==> src/rtl/antirrebote_entradas.sv <==
// antirrebote_entradas: multi-channel switch/button debouncer.
// Each channel is synchronized through two flops and then filtered by a
// per-channel counter. A new level is accepted only after it has been held
// for CICLOS_ESTABLES consecutive cycles.
// Optional feature macro: ANTIRREBOTE_FLANCOS_EN enables the registered
// edge outputs (flanco_subida, flanco_bajada, cambio). Without it those
// outputs are tied to 0 and no edge-detection registers exist.
module antirrebote_entradas #(
    parameter int ANCHO           = 3,
    parameter int CICLOS_ESTABLES = 1000000
) (
    input  logic             clk,
    input  logic             reset,
    input  logic [ANCHO-1:0] entrada,
    output logic [ANCHO-1:0] estable,
    output logic [ANCHO-1:0] flanco_subida,
    output logic [ANCHO-1:0] flanco_bajada,
    output logic             cambio
);

    // A single-cycle filter still needs a 1-bit counter so the compare is legal.
    localparam int ANCHO_CONT = (CICLOS_ESTABLES > 1) ? $clog2(CICLOS_ESTABLES) : 1;
    localparam logic [ANCHO_CONT-1:0] CUENTA_MAX = ANCHO_CONT'(CICLOS_ESTABLES - 1);

    logic [ANCHO-1:0]      r_sinc1;
    logic [ANCHO-1:0]      r_sinc2;
    logic [ANCHO-1:0]      r_estable;
    logic [ANCHO_CONT-1:0] r_contador [ANCHO];
    logic [ANCHO-1:0]      w_acepta;

    // Two-flop synchronizer for the raw asynchronous inputs.
    always_ff @(posedge clk) begin
        if (reset) begin
            r_sinc1 <= '0;
            r_sinc2 <= '0;
        end else begin
            r_sinc1 <= entrada;
            r_sinc2 <= r_sinc1;
        end
    end

    // A channel accepts its new level when it disagrees and the count is complete.
    always_comb begin
        w_acepta = '0;
        for (int i = 0; i < ANCHO; i++) begin
            w_acepta[i] = (r_sinc2[i] != r_estable[i]) && (r_contador[i] == CUENTA_MAX);
        end
    end

    // Per-channel hold counter; clears on agreement or acceptance, so it never wraps.
    always_ff @(posedge clk) begin
        for (int i = 0; i < ANCHO; i++) begin
            if (reset) begin
                r_contador[i] <= '0;
            end else if (r_sinc2[i] == r_estable[i]) begin
                r_contador[i] <= '0;
            end else if (w_acepta[i]) begin
                r_contador[i] <= '0;
            end else begin
                r_contador[i] <= r_contador[i] + 1'b1;
            end
        end
    end

    // Debounced level flips on the cycle a channel accepts.
    always_ff @(posedge clk) begin
        if (reset) begin
            r_estable <= '0;
        end else begin
            r_estable <= r_estable ^ w_acepta;
        end
    end

    assign estable = r_estable;

`ifdef ANTIRREBOTE_FLANCOS_EN
    logic [ANCHO-1:0] r_flancoSubida;
    logic [ANCHO-1:0] r_flancoBajada;
    logic             r_cambio;

    // Edge pulses registered alongside estable so they coincide with its new value.
    always_ff @(posedge clk) begin
        if (reset) begin
            r_flancoSubida <= '0;
            r_flancoBajada <= '0;
            r_cambio       <= 1'b0;
        end else begin
            r_flancoSubida <= w_acepta & ~r_estable;
            r_flancoBajada <= w_acepta & r_estable;
            r_cambio       <= |w_acepta;
        end
    end

    assign flanco_subida = r_flancoSubida;
    assign flanco_bajada = r_flancoBajada;
    assign cambio        = r_cambio;
`else
    assign flanco_subida = '0;
    assign flanco_bajada = '0;
    assign cambio        = 1'b0;
`endif

endmodule

==> config.mk <==
export PLATFORM = asap7
export DESIGN_NAME = antirrebote_entradas
export DESIGN_NICKNAME = d
export VERILOG_FILES = /design/src/rtl/antirrebote_entradas.sv
export SDC_FILE = /design/constraint.sdc
export NUM_CORES = 1
export LEC_CHECK = 0
export BUFFER_PORTS_ARGS = -buffer_cell BUFx2_ASAP7_75t_R
export CORE_MARGIN = 1
export CORE_UTILIZATION = 55
export CORNER = BC
export DETAILED_ROUTE_END_ITERATION = 6
export PLACE_DENSITY = 0.77
export RECOVER_POWER = 50
export SLEW_MARGIN = 20
export SYNTH_ARGS = -nofsm -noshare
export SYNTH_HDL_FRONTEND = slang
export SYNTH_SLANG_ARGS = --single-unit
==> constraint.sdc <==
# times in ps, capacitances in fF
create_clock -name clk -period 220 [get_ports clk]
set_clock_uncertainty 20 [all_clocks]
set_input_delay 66 -clock clk [delete_from_list [all_inputs] [get_ports clk]]
set_output_delay 66 -clock clk [all_outputs]
set_load 1 [all_outputs]
-- After elaboration in Yosys (flattened, before gate mapping)
Memories as Yosys holds them, arrays and structs flattened.
Index checks and enable logic that the tools add are counted.
W data, S select, Z words.
- bits in registers: 9
- RAM bits: 60
- output and inout port bits: 10
- logic and storage cells: 73
- memories kept: 1
- add/subtract/negate cells: 3
- eq/ne operators: 9
- multiplexer cells: 44
- bitwise gates (word level): 10
- reductions and logical operators: 3
- memories (memory ; words ; width ; read ports ; clocked after Yosys merged registers in ; write ports ; RTL line ; source):
    r_contador ; 3 ; 20 ; 3 ; 0 ; 3 ; 28 ; logic [ANCHO_CONT-1:0] r_contador [ANCHO];
- operators with widths (cell ; number):
    $mux W20 ; 9
    $add A20 B1 Y20 const B ; 3
    $eq A20 B20 Y1 const B ; 3
    $mux W1 ; 35
    $or A1 B1 Y1 ; 9
    $eq A1 B1 Y1 ; 3
    $logic_and A1 B1 Y1 ; 3
    $ne A1 B1 Y1 ; 3
    $xor A3 B3 Y3 ; 1

-- Depth between registers and ports, before layout
Gate-level depths: netlist of the first run.
An unclocked memory read counts as a cell.
- word-level depth: 9
- mapped depth: 7
- mapped depth without buffers: 5

-- Worst setup path after synthesis of the first run
Ideal clock, no wire load.
- kind: register to register
- start point: mem r_contador[2][0] in the netlist's numbering
- end point: mem r_contador[2][18] in the netlist's numbering
- arrival time: 206.9 ps
- required time: 185.0 ps
- setup slack: -22.0 ps
- stages on the path, launching flop included: 6
- buffers on the path: 0
- cell sequence: DFFHQNx1 > OR5x1 > OR4x1 > OR4x1 > XOR2x2 > AND2x2
- RTL lines (what ; RTL line):
    start, declared ; 28

==> results summary, run 1 <==
By instance count, the leading cell after synthesis is DFFHQNx1_ASAP7_75t_R. The largest total area in the synthesized netlist belongs to DFFHQNx1_ASAP7_75t_R. The power density relative to cell area came out at 16,000 mW/mm^2. The maximum vdd drop came out at 4.05 mV. Clock-pin slew was measured on the worst setup and hold paths at 27 ps. The required time of the worst setup path is around 240 ps. The placed cell count is 426.

The total routing usage reported by global routing is 6.71%. The detailed router finished its first iteration with 50 violations. STA classifies the critical path endpoint as a register.

After synthesis the cells add up to approximately 43 sq um. The number of input and output port buffers inserted is 7. Counting I/O delays and the setup requirement, the final critical path takes roughly 220 ps. The overall die width is ~11 microns.

The average size of a mapped cell is around 0.14 sq um. TritonCTS built the clock tree. In this run the critical register-to-register path is captured at r_contador[0][19]$_SDFF_PN0_. The startpoint of the lowest-slack hold path is entrada[1]. For this design, the sink count on the clock tree is 69. The number of endpoints failing setup at the final stage came out at 2.

The number of buffers inserted during clock tree synthesis came out at 9. The number of hold buffers added after CTS is 0. The sum of net half-perimeters after detailed placement is ~460 microns.

The register area share after synthesis is 46.3%. The logic depth of the worst register-to-register path came out at 5. The clock network latency to the later pin of the worst-skew pair came out at about 47 ps. The top-level port count came out at 15. The wire length on M4 is 42 microns.

Wire segments on M3 add up to about 290 microns in the final route. The final cell utilization of the core is about 68%. The arrival time at the worst endpoint came out at roughly 240 ps.

The number of unique standard cell types used by synthesis came out at 24. The checks that failed: setup timing. The layout net count is between 300 and 400.

The leakage power came out at ~37 nW. The root buffer selected by CTS is BUFx2_ASAP7_75t_R. The slew at the pin closest to its max-slew limit came out at 37.9 ps. The number of nets with antenna violations after routing is 0.

The run finished, with violations left. Global routing finished with a remaining overflow of 0. Across all register-to-register paths, the minimum setup slack is -0.7 ps.

The worst setup path is launched from a register. The worst slew margin relative to its limit came out at about nine tenths. Among all flip-flop cells after synthesis, the most frequent one is DFFHQNx1_ASAP7_75t_R. The path type of the worst min-delay path is in -> reg. From synthesis to final layout, the design area changed by 19.9%. In this run, synthesis produced a sequential element count of between 60 and 70.

For this run, the number of Yosys warnings is 1. The first-pass iteration count of the detailed router is 4. The total DRC errors in the routed layout came out at 0. Entering global routing, the biggest net connects 15 pins.

The wire length the detailed router placed on M2 came out at 267 microns. Derived from the worst setup path, the maximum achievable clock frequency is 4530 MHz. The number of standard-cell rows in the floorplan came out at 32. The worst register-to-register path begins at r_contador[0][4]$_SDFF_PN0_. The uppermost metal layer occupied by signal nets is M5. The global placer's final weighted congestion came out at ~0.53.

The worst hold slack across all endpoints is ~8 ps. OpenSTA, run right after detailed placement, puts the worst setup slack at -10.4 ps. The hold violation count in the final report came out at 0. The share of async-settable or async-resettable flops after synthesis came out at 0%. The depth of the worst hold-timing path came out at 2.

The maximum fanout along the worst path is 8. The post-route netlist has between 30% and 40% of its cells at a drive strength greater than 1. The number of vias per cell after detailed routing is ~6.2.

The total routed wirelength is 614 microns. For this configuration, the core starts out at a cell density of about 57%. After synthesis, the largest area contributor takes up a little under half of total cell area. The die boundary height came out at around 11 microns. The full die area came out at ~120 sq um.

Across all setup checks in the final design, the least slack found is -0.729 ps. Counting every instance in the synthesized netlist gives around 310. After synthesis, the cell types taking the most area are DFFHQNx1_ASAP7_75t_R 46%, AND3x1_ASAP7_75t_R 7.6%, NAND2x1_ASAP7_75t_R 7.2%. The via count of the first global-routing pass came to approximately 2,600. The final cell count without fillers is about 450.

Setup repair after global routing could not meet its margin everywhere. Ranked by instance count, the synthesized netlist is headed by 69 x DFFHQNx1_ASAP7_75t_R, 38 x AND3x1_ASAP7_75t_R, 36 x NAND2x1_ASAP7_75t_R, 21 x OR4x1_ASAP7_75t_R, 20 x OR3x1_ASAP7_75t_R. The wire length of the first global-routing pass came out at about 1100 microns.

The core region area is about 77 sq um. The antenna cell count came out at 0. The max-slew violation count was 0. The total number of vias came out at 2,802.

The final critical path takes up 100% of the cycle. The worst hold path terminates at r_sinc1[1]$_SDFF_PP0_. The number of H-tree branching levels is 3. The final routed wire length divided by cell count is 1.36 microns. The number of max-cap violations came out at 0. No sink is reached through more buffers than the 2 on the longest clock path. The setup path with the least slack is of type reg -> reg.
==> per-layer routing <==
metal  vias to the layer above  track usage [%]
M1                        1200                -
M2                        1489             15.3
M3                          96             12.6
M4                          17             2.31
M5                           0             2.67
M6                           0                0
M7                           -                0
==> cells in the final DEF (no fill, tap or decap), types with 4 or more instances in the layout <==
cell type	instances
OR4x1_ASAP7_75t_R	19
XOR2x2_ASAP7_75t_R	10
NOR2x1_ASAP7_75t_R	10
OR2x2_ASAP7_75t_R	12
OR3x1_ASAP7_75t_R	20
AND3x1_ASAP7_75t_R	38
AND2x4_ASAP7_75t_R	4
INVx1_ASAP7_75t_R	16
XNOR2x2_ASAP7_75t_R	8
OAI21x1_ASAP7_75t_R	12
BUFx2_ASAP7_75t_R	17
DFFHQNx1_ASAP7_75t_R	69
NAND2x1_ASAP7_75t_R	36
BUFx3_ASAP7_75t_R	54
BUFx6f_ASAP7_75t_R	4
AND2x2_ASAP7_75t_R	17
TIELOx1_ASAP7_75t_R	7
AND3x2_ASAP7_75t_R	5
OR5x1_ASAP7_75t_R	7
==> area by class of cell <==
type / count / area, sq um
repair buffers: 67 / 6.01
inverters: 16 / 0.700
flip-flops and latches: 69 / 20.1
tie cells: 7 / 0.306
clock inverters: 3 / 0.277
well taps: 64 / 1.87
multi-input cells: 212 / 21.4
fillers: 369 / 24.4
clock buffers: 13 / 1.47
==> critical path, cell delays in order, from the launching register on <==
cell                  delay [ps]
DFFHQNx1_ASAP7_75t_R          41
OR5x2_ASAP7_75t_R             45
OR4x2_ASAP7_75t_R             42
OR3x1_ASAP7_75t_R             27
XOR2x2_ASAP7_75t_R            26
AND2x4_ASAP7_75t_R            13
==> kinds of logic after synthesis <==
group	synth area share, %
AO/OA/AOI/OAI	4.73
XOR/XNOR	6.64
buffers and inverters	4.73
flip-flops	46.3
other	0.101
AND/OR/NAND/NOR	37.5
==> state kept, by name (all words and copies together), names as in the netlist <==
register and cells:
r_sinc2 3, r_contador 60, estable 3, r_sinc1 3
==> where the power goes <==
group          switching, mW  total [mW]  internal, mW
Combinational        0.00898      0.0175       0.00845
Sequential           0.00129       0.473         0.471
Clock                  0.176       0.343         0.167
==> how the worst max path moves through the flow <==
stage / startpoint / to / slack [ps]
after global routing: r_contador[2][2]$_SDFF_PN0_ / r_contador[2][13]$_SDFF_PN0_ / -5
after CTS: r_contador[0][4]$_SDFF_PN0_ / r_contador[0][19]$_SDFF_PN0_ / -0.9
after floorplan: r_contador[0][0]$_SDFF_PN0_ / r_contador[0][17]$_SDFF_PN0_ / -21
after detailed placement: r_contador[0][3]$_SDFF_PN0_ / r_contador[0][19]$_SDFF_PN0_ / -10
after global placement: r_contador[0][3]$_SDFF_PN0_ / r_contador[0][19]$_SDFF_PN0_ / -8
final: r_contador[0][4]$_SDFF_PN0_ / r_contador[0][19]$_SDFF_PN0_ / -0.7
==> per-stage QoR <==
step	power [mW]	instance area (sq um)	setup TNS, ps
floorplan	0.507	43.8	-263
global placement	0.509	49.5	-42.0
detailed placement	0.509	49.5	-77.8
CTS	0.837	51.7	-0.865
global route	0.853	52.1	-35.5
finish	0.833	52.1	-1.30
==> repair_timing <==
action | in CTS | in global routing
endpoints found under the setup margin | 18 | 11
pin swaps | 4 | 7
setup buffers | 5 | 4
resized for setup | 1 | 2
cloned | 0 | 0
Power figures use the tool's default switching activity.
==> run 2: changes to the inputs <==
--- a/config.mk
+++ b/config.mk
@@ -5,14 +5,16 @@
 export SDC_FILE = /design/constraint.sdc
 export NUM_CORES = 1
 export LEC_CHECK = 0
+export ABC_AREA = 1
 export BUFFER_PORTS_ARGS = -buffer_cell BUFx2_ASAP7_75t_R
 export CORE_MARGIN = 1
-export CORE_UTILIZATION = 55
+export CORE_UTILIZATION = 56
 export CORNER = BC
 export DETAILED_ROUTE_END_ITERATION = 6
-export PLACE_DENSITY = 0.77
+export PLACE_DENSITY = 0.78
 export RECOVER_POWER = 50
 export SLEW_MARGIN = 20
 export SYNTH_ARGS = -nofsm -noshare
 export SYNTH_HDL_FRONTEND = slang
 export SYNTH_SLANG_ARGS = --single-unit
+export TNS_END_PERCENT = 1
==> run 2 against run 1 <==
  * The run now ends clean
  * Register-to-register slack gained 15 ps
  * Cell area grew 19%
  * Global-route usage shrank 0.13 points
  * Largest cell class unchanged
  * Highest routed layer unchanged
==> results summary, run 2 <==
The run finished with clean final reports. The worst hold slack across all endpoints came out at between 8 and 9 ps. The cell type with the largest total area after synthesis is DFFHQNx1_ASAP7_75t_R. The average size of a mapped cell is 0.131 sq um. Of the total synthesized cell area, the portion taken by XOR and XNOR cells is approximately 10%. Using the TritonRoute via totals, the vias-per-cell ratio works out to 5.71.

The slew at the pin closest to its max-slew limit came out at ~44 ps. The share of the clock period used by the worst path is between 90% and 100%. In the layout the commonest cells are 104 x NOR2x1_ASAP7_75t_R, 69 x DFFHQNx1_ASAP7_75t_R, 49 x INVx1_ASAP7_75t_R, 49 x NAND2x1_ASAP7_75t_R, 26 x XOR2x2_ASAP7_75t_R. The worst slew margin relative to its limit came out at a little under nine tenths. The fraction of layout cells with a size suffix above 1 came out at between 20% and 30%.

The count of buffers added on input and output ports is 7. The final cell utilization of the core is between 60 and 70%. The number of standard-cell rows in the floorplan came out at 37.

The via count of the first global-routing pass is between 3,000 and 4,000. On the critical path, the stage with the largest delay is an instance of DFFHQNx1_ASAP7_75t_R. The effective utilization at floorplan is between 50% and 60%. The number of endpoints failing setup at the final stage is 0. The launch instance of the worst register-to-register path is r_contador[1][0]$_SDFF_PN0_. Measured along the x axis, the die boundary spans around 12 microns. Ranked by flip-flop count, first place goes to r_contador. The arrival time at the worst endpoint came out at between 100 and 150 ps. The area share of the largest cell type after synthesis came out at 34.4%. In the synthesized netlist the dominant register cell turns out to be DFFHQNx1_ASAP7_75t_R. The cell sitting at the root of the clock tree is a BUFx2_ASAP7_75t_R. The count of buffering cells on the critical path with inverters included came out at 2. The destination of the worst hold path is r_sinc1[2]$_SDFF_PP0_. The worst hold path was traced through 2 stages. The path class of the tightest hold or removal check is in -> reg. The number of buffers inserted during clock tree synthesis came out at 9. The tree built by TritonCTS fans out to 69 sinks. The wire length of the first global-routing pass is about 1300 microns. After Yosys synthesis, full adders, half adders and majority gates account for 0% of the synthesized area. The synthesized cell area is 58.4 sq um. The congestion estimate from routability-driven global placement came to roughly 0.52.

On the critical path the largest part of the delay comes from flip-flops. The worst setup path is of the reg -> out kind. The endpoint type of the worst setup path is a primary output. During I/O placement, the number of pins put on the boundary was 15.

The delay of the slowest critical-path stage is roughly 50 ps. The flip-flop and latch count after synthesis came out at slightly below 70. The most critical setup path has its startpoint at estable[0]$_SDFF_PP0_. The clock reaches the later pin of the worst-skew pair after between 40 and 50 ps.

The share of async-settable or async-resettable flops after synthesis is 0%. The startpoint of the lowest-slack hold path is entrada[2]. The hold violation count in the final report is 0. Yosys attributes the largest share of cell area to DFFHQNx1_ASAP7_75t_R 34%, NOR2x1_ASAP7_75t_R 16%, NAND2x1_ASAP7_75t_R 7.3%. The clock tree from TritonCTS is done. The final routed wire length divided by cell count is about 1.3 microns. Including well taps, the total number of placed cells is 527.

After clock tree synthesis, the flow added hold-fix buffers numbering 0. The power density relative to cell area is 12,500 mW/mm^2. The commonest cells after synthesis are 104 x NOR2x1_ASAP7_75t_R, 69 x DFFHQNx1_ASAP7_75t_R, 49 x NAND2x1_ASAP7_75t_R, 48 x INVx1_ASAP7_75t_R, 26 x XOR2x2_ASAP7_75t_R.

The first-pass iteration count of the detailed router is 2. The maximum fanout along the worst path came out at 4. The global route total overflow came out at 0. Global routing consumed, over all layers together, 6.58% of the routing resources. The final cell count without fillers is between 500 and 600.

The number of flip-flops in the largest register is 60. The full die area came out at between 100 and 150 sq um. The layout has between 500 and 600 filler cells.

The number of cells on the worst reg-to-reg path is 8. The total DRC errors in the routed layout is 0. The H-tree was split into 3 levels.

The core region area is between 100 and 150 sq um. For the final routed database, the setup TNS stands at 0 ps. The end of the worst register-to-register path is r_contador[1][16]$_SDFF_PN0_. The number of unique standard cell types used by synthesis is 29.

The signal on the critical path passes through INVx1 -> BUFx2. The register clock-pin slew on the reported worst setup and hold paths is between 20 and 30 ps. Counting along the longest clock path gives a buffer depth of 2.

The growth of design area from synthesis to finish came out at 6.24%. In this run the static leakage power is around 36 nW. Summing the areas of all compound-gate instances in the mapped netlist gives under 10% of the synthesized area.

For this block, the initial DRC count from the detailed router was 34. In this run the vertical extent of the chip is 12.2 microns. The total routed wirelength came out at a little over 700 microns. The setup slack of the worst register-to-register path is about 14 ps. STA classifies the critical path startpoint as a register. The maximum vdd drop is about 5.2 mV.

Setup repair after global routing left no endpoint under its margin. The largest net degree at the start of global routing came out at 21. The register area share after synthesis came out at roughly 34%. The placed instances occupy a cell area of between 60 and 70 sq um.

The cell count after synthesis came out at about 450. The detailed router placed 3,107 vias in this run. The max-slew violation count came to 0.

The main combinational cell family by area after synthesis is simple AND/OR/NAND/NOR gates. The layout net count is 470. Leaving out fill and tap cells, the most frequent cell in the layout is NOR2x1_ASAP7_75t_R. By instance count, the leading cell after synthesis is NOR2x1_ASAP7_75t_R. The number of max-cap violations came out at 0. At the worst endpoint, the required time is around 130 ps. The number of nets with antenna violations after routing is 0. The simple logic cell fraction of the synthesized area came out at 40.7%. The sum of net half-perimeters after detailed placement is roughly 570 microns.

After layout, the minimum clock period comes to 207 ps. For this run, the number of Yosys warnings is 1. The antenna cell count came out at 0. Derived from the worst setup path, the maximum achievable clock frequency is 4820 MHz. After routing the design area is between 60 and 70 sq um.
## run 2: cell types whose count changed after synthesis, sizes merged, moves of 8 or more
cell | before | now
INV | 16 | 54
AOI21 | 0 | 18
OR3 | 20 | 1
NOR2 | 10 | 112
NAND2 | 36 | 54
NAND3 | 0 | 24
AND3 | 43 | 8
OR2 | 13 | 0
OR5 | 8 | 0
XOR2 | 10 | 26
NOR3 | 0 | 9
OR4 | 21 | 4
## run 2: metrics by stage
step	power [mW]	setup WS [ps]
after floorplan	0.513	10.8
after global placement	0.512	18.3
after detailed placement	0.512	16.1
after CTS	0.781	4.95
after global routing	0.796	5.21
final	0.776	12.5
## run 2: where the power goes
| part | switching, mW | internal [mW] | total [mW] |
|---|---|---|---|
| logic | 0.0120 | 0.00735 | 0.0194 |
| clock network | 0.169 | 0.114 | 0.284 |
| registers | 0.00185 | 0.471 | 0.473 |
| total | 0.183 | 0.593 | 0.776 |
## run 2: how the worst max path moves through the flow
stage                              endpoint  slack [ps]  depth (start not counted)
6_report                         estable[0]          13                          2
5_1_grt                          estable[0]           5                          2
4_1_cts                          estable[1]           5                          2
3_5_place_dp   r_contador[2][16]$_SDFF_PN0_          16                          8
3_3_place_gp   r_contador[2][16]$_SDFF_PN0_          18                          8
2_1_floorplan  r_contador[2][12]$_SDFF_PN0_          11                          7
## run 2: area by class of cell
type / count / area [sq um] / share of cell area, %
Sequential cell: 69 / 20.1 / 32.4
Timing Repair Buffer: 17 / 1.47 / 2.37
Clock inverter: 3 / 0.219 / 0.352
Clock buffer: 13 / 1.15 / 1.86
Inverter: 54 / 2.46 / 3.97
Tie cell: 7 / 0.306 / 0.493
Multi-Input combinational cell: 307 / 34.2 / 55.1
Tap cell: 74 / 2.16 / 3.48
## run 2: worst register-to-register path, stage delays in order, from the launching register on
cell	delay, ps
DFFHQNx1_ASAP7_75t_R	51
NOR2x2_ASAP7_75t_R	21
NAND2x2_ASAP7_75t_R	17
INVx1_ASAP7_75t_R	11
AND3x4_ASAP7_75t_R	20
INVx2_ASAP7_75t_R	10
OAI21x1_ASAP7_75t_R	9
BUFx6f_ASAP7_75t_R	23
AOI21x1_ASAP7_75t_R	16
## run 2: metal layers
metal / part of all wire (%) / track usage [%] / vias to the layer above / routed length [microns]
M7: 0 / 0 / - / 0
M6: 0 / 0 / 0 / 0
M5: 2.5 / 2.57 / 0 / 18
M4: 4.0 / 1.71 / 14 / 29
M3: 48 / 12.9 / 63 / 350
M2: 45 / 15.0 / 1636 / 325
M1: - / - / 1394 / -
## run 2: what timing repair did
action                                  4_1_cts  5_1_grt
endpoints found under the hold margin         0        0
gates resized for setup                       0        0
endpoints found under the setup margin        0        1
setup buffers                                 0        1
## run 2: logic make-up (layout without fill, tap and decap cells)
group / Yosys count / in the layout
AOI/OAI and AO/OA: 40 / 40
DFF: 69 / 69
xor gates and xnor gates: 37 / 37
buffers and inverters: 69 / 87
other: 1 / 7
and+or+nand+nor: 230 / 230
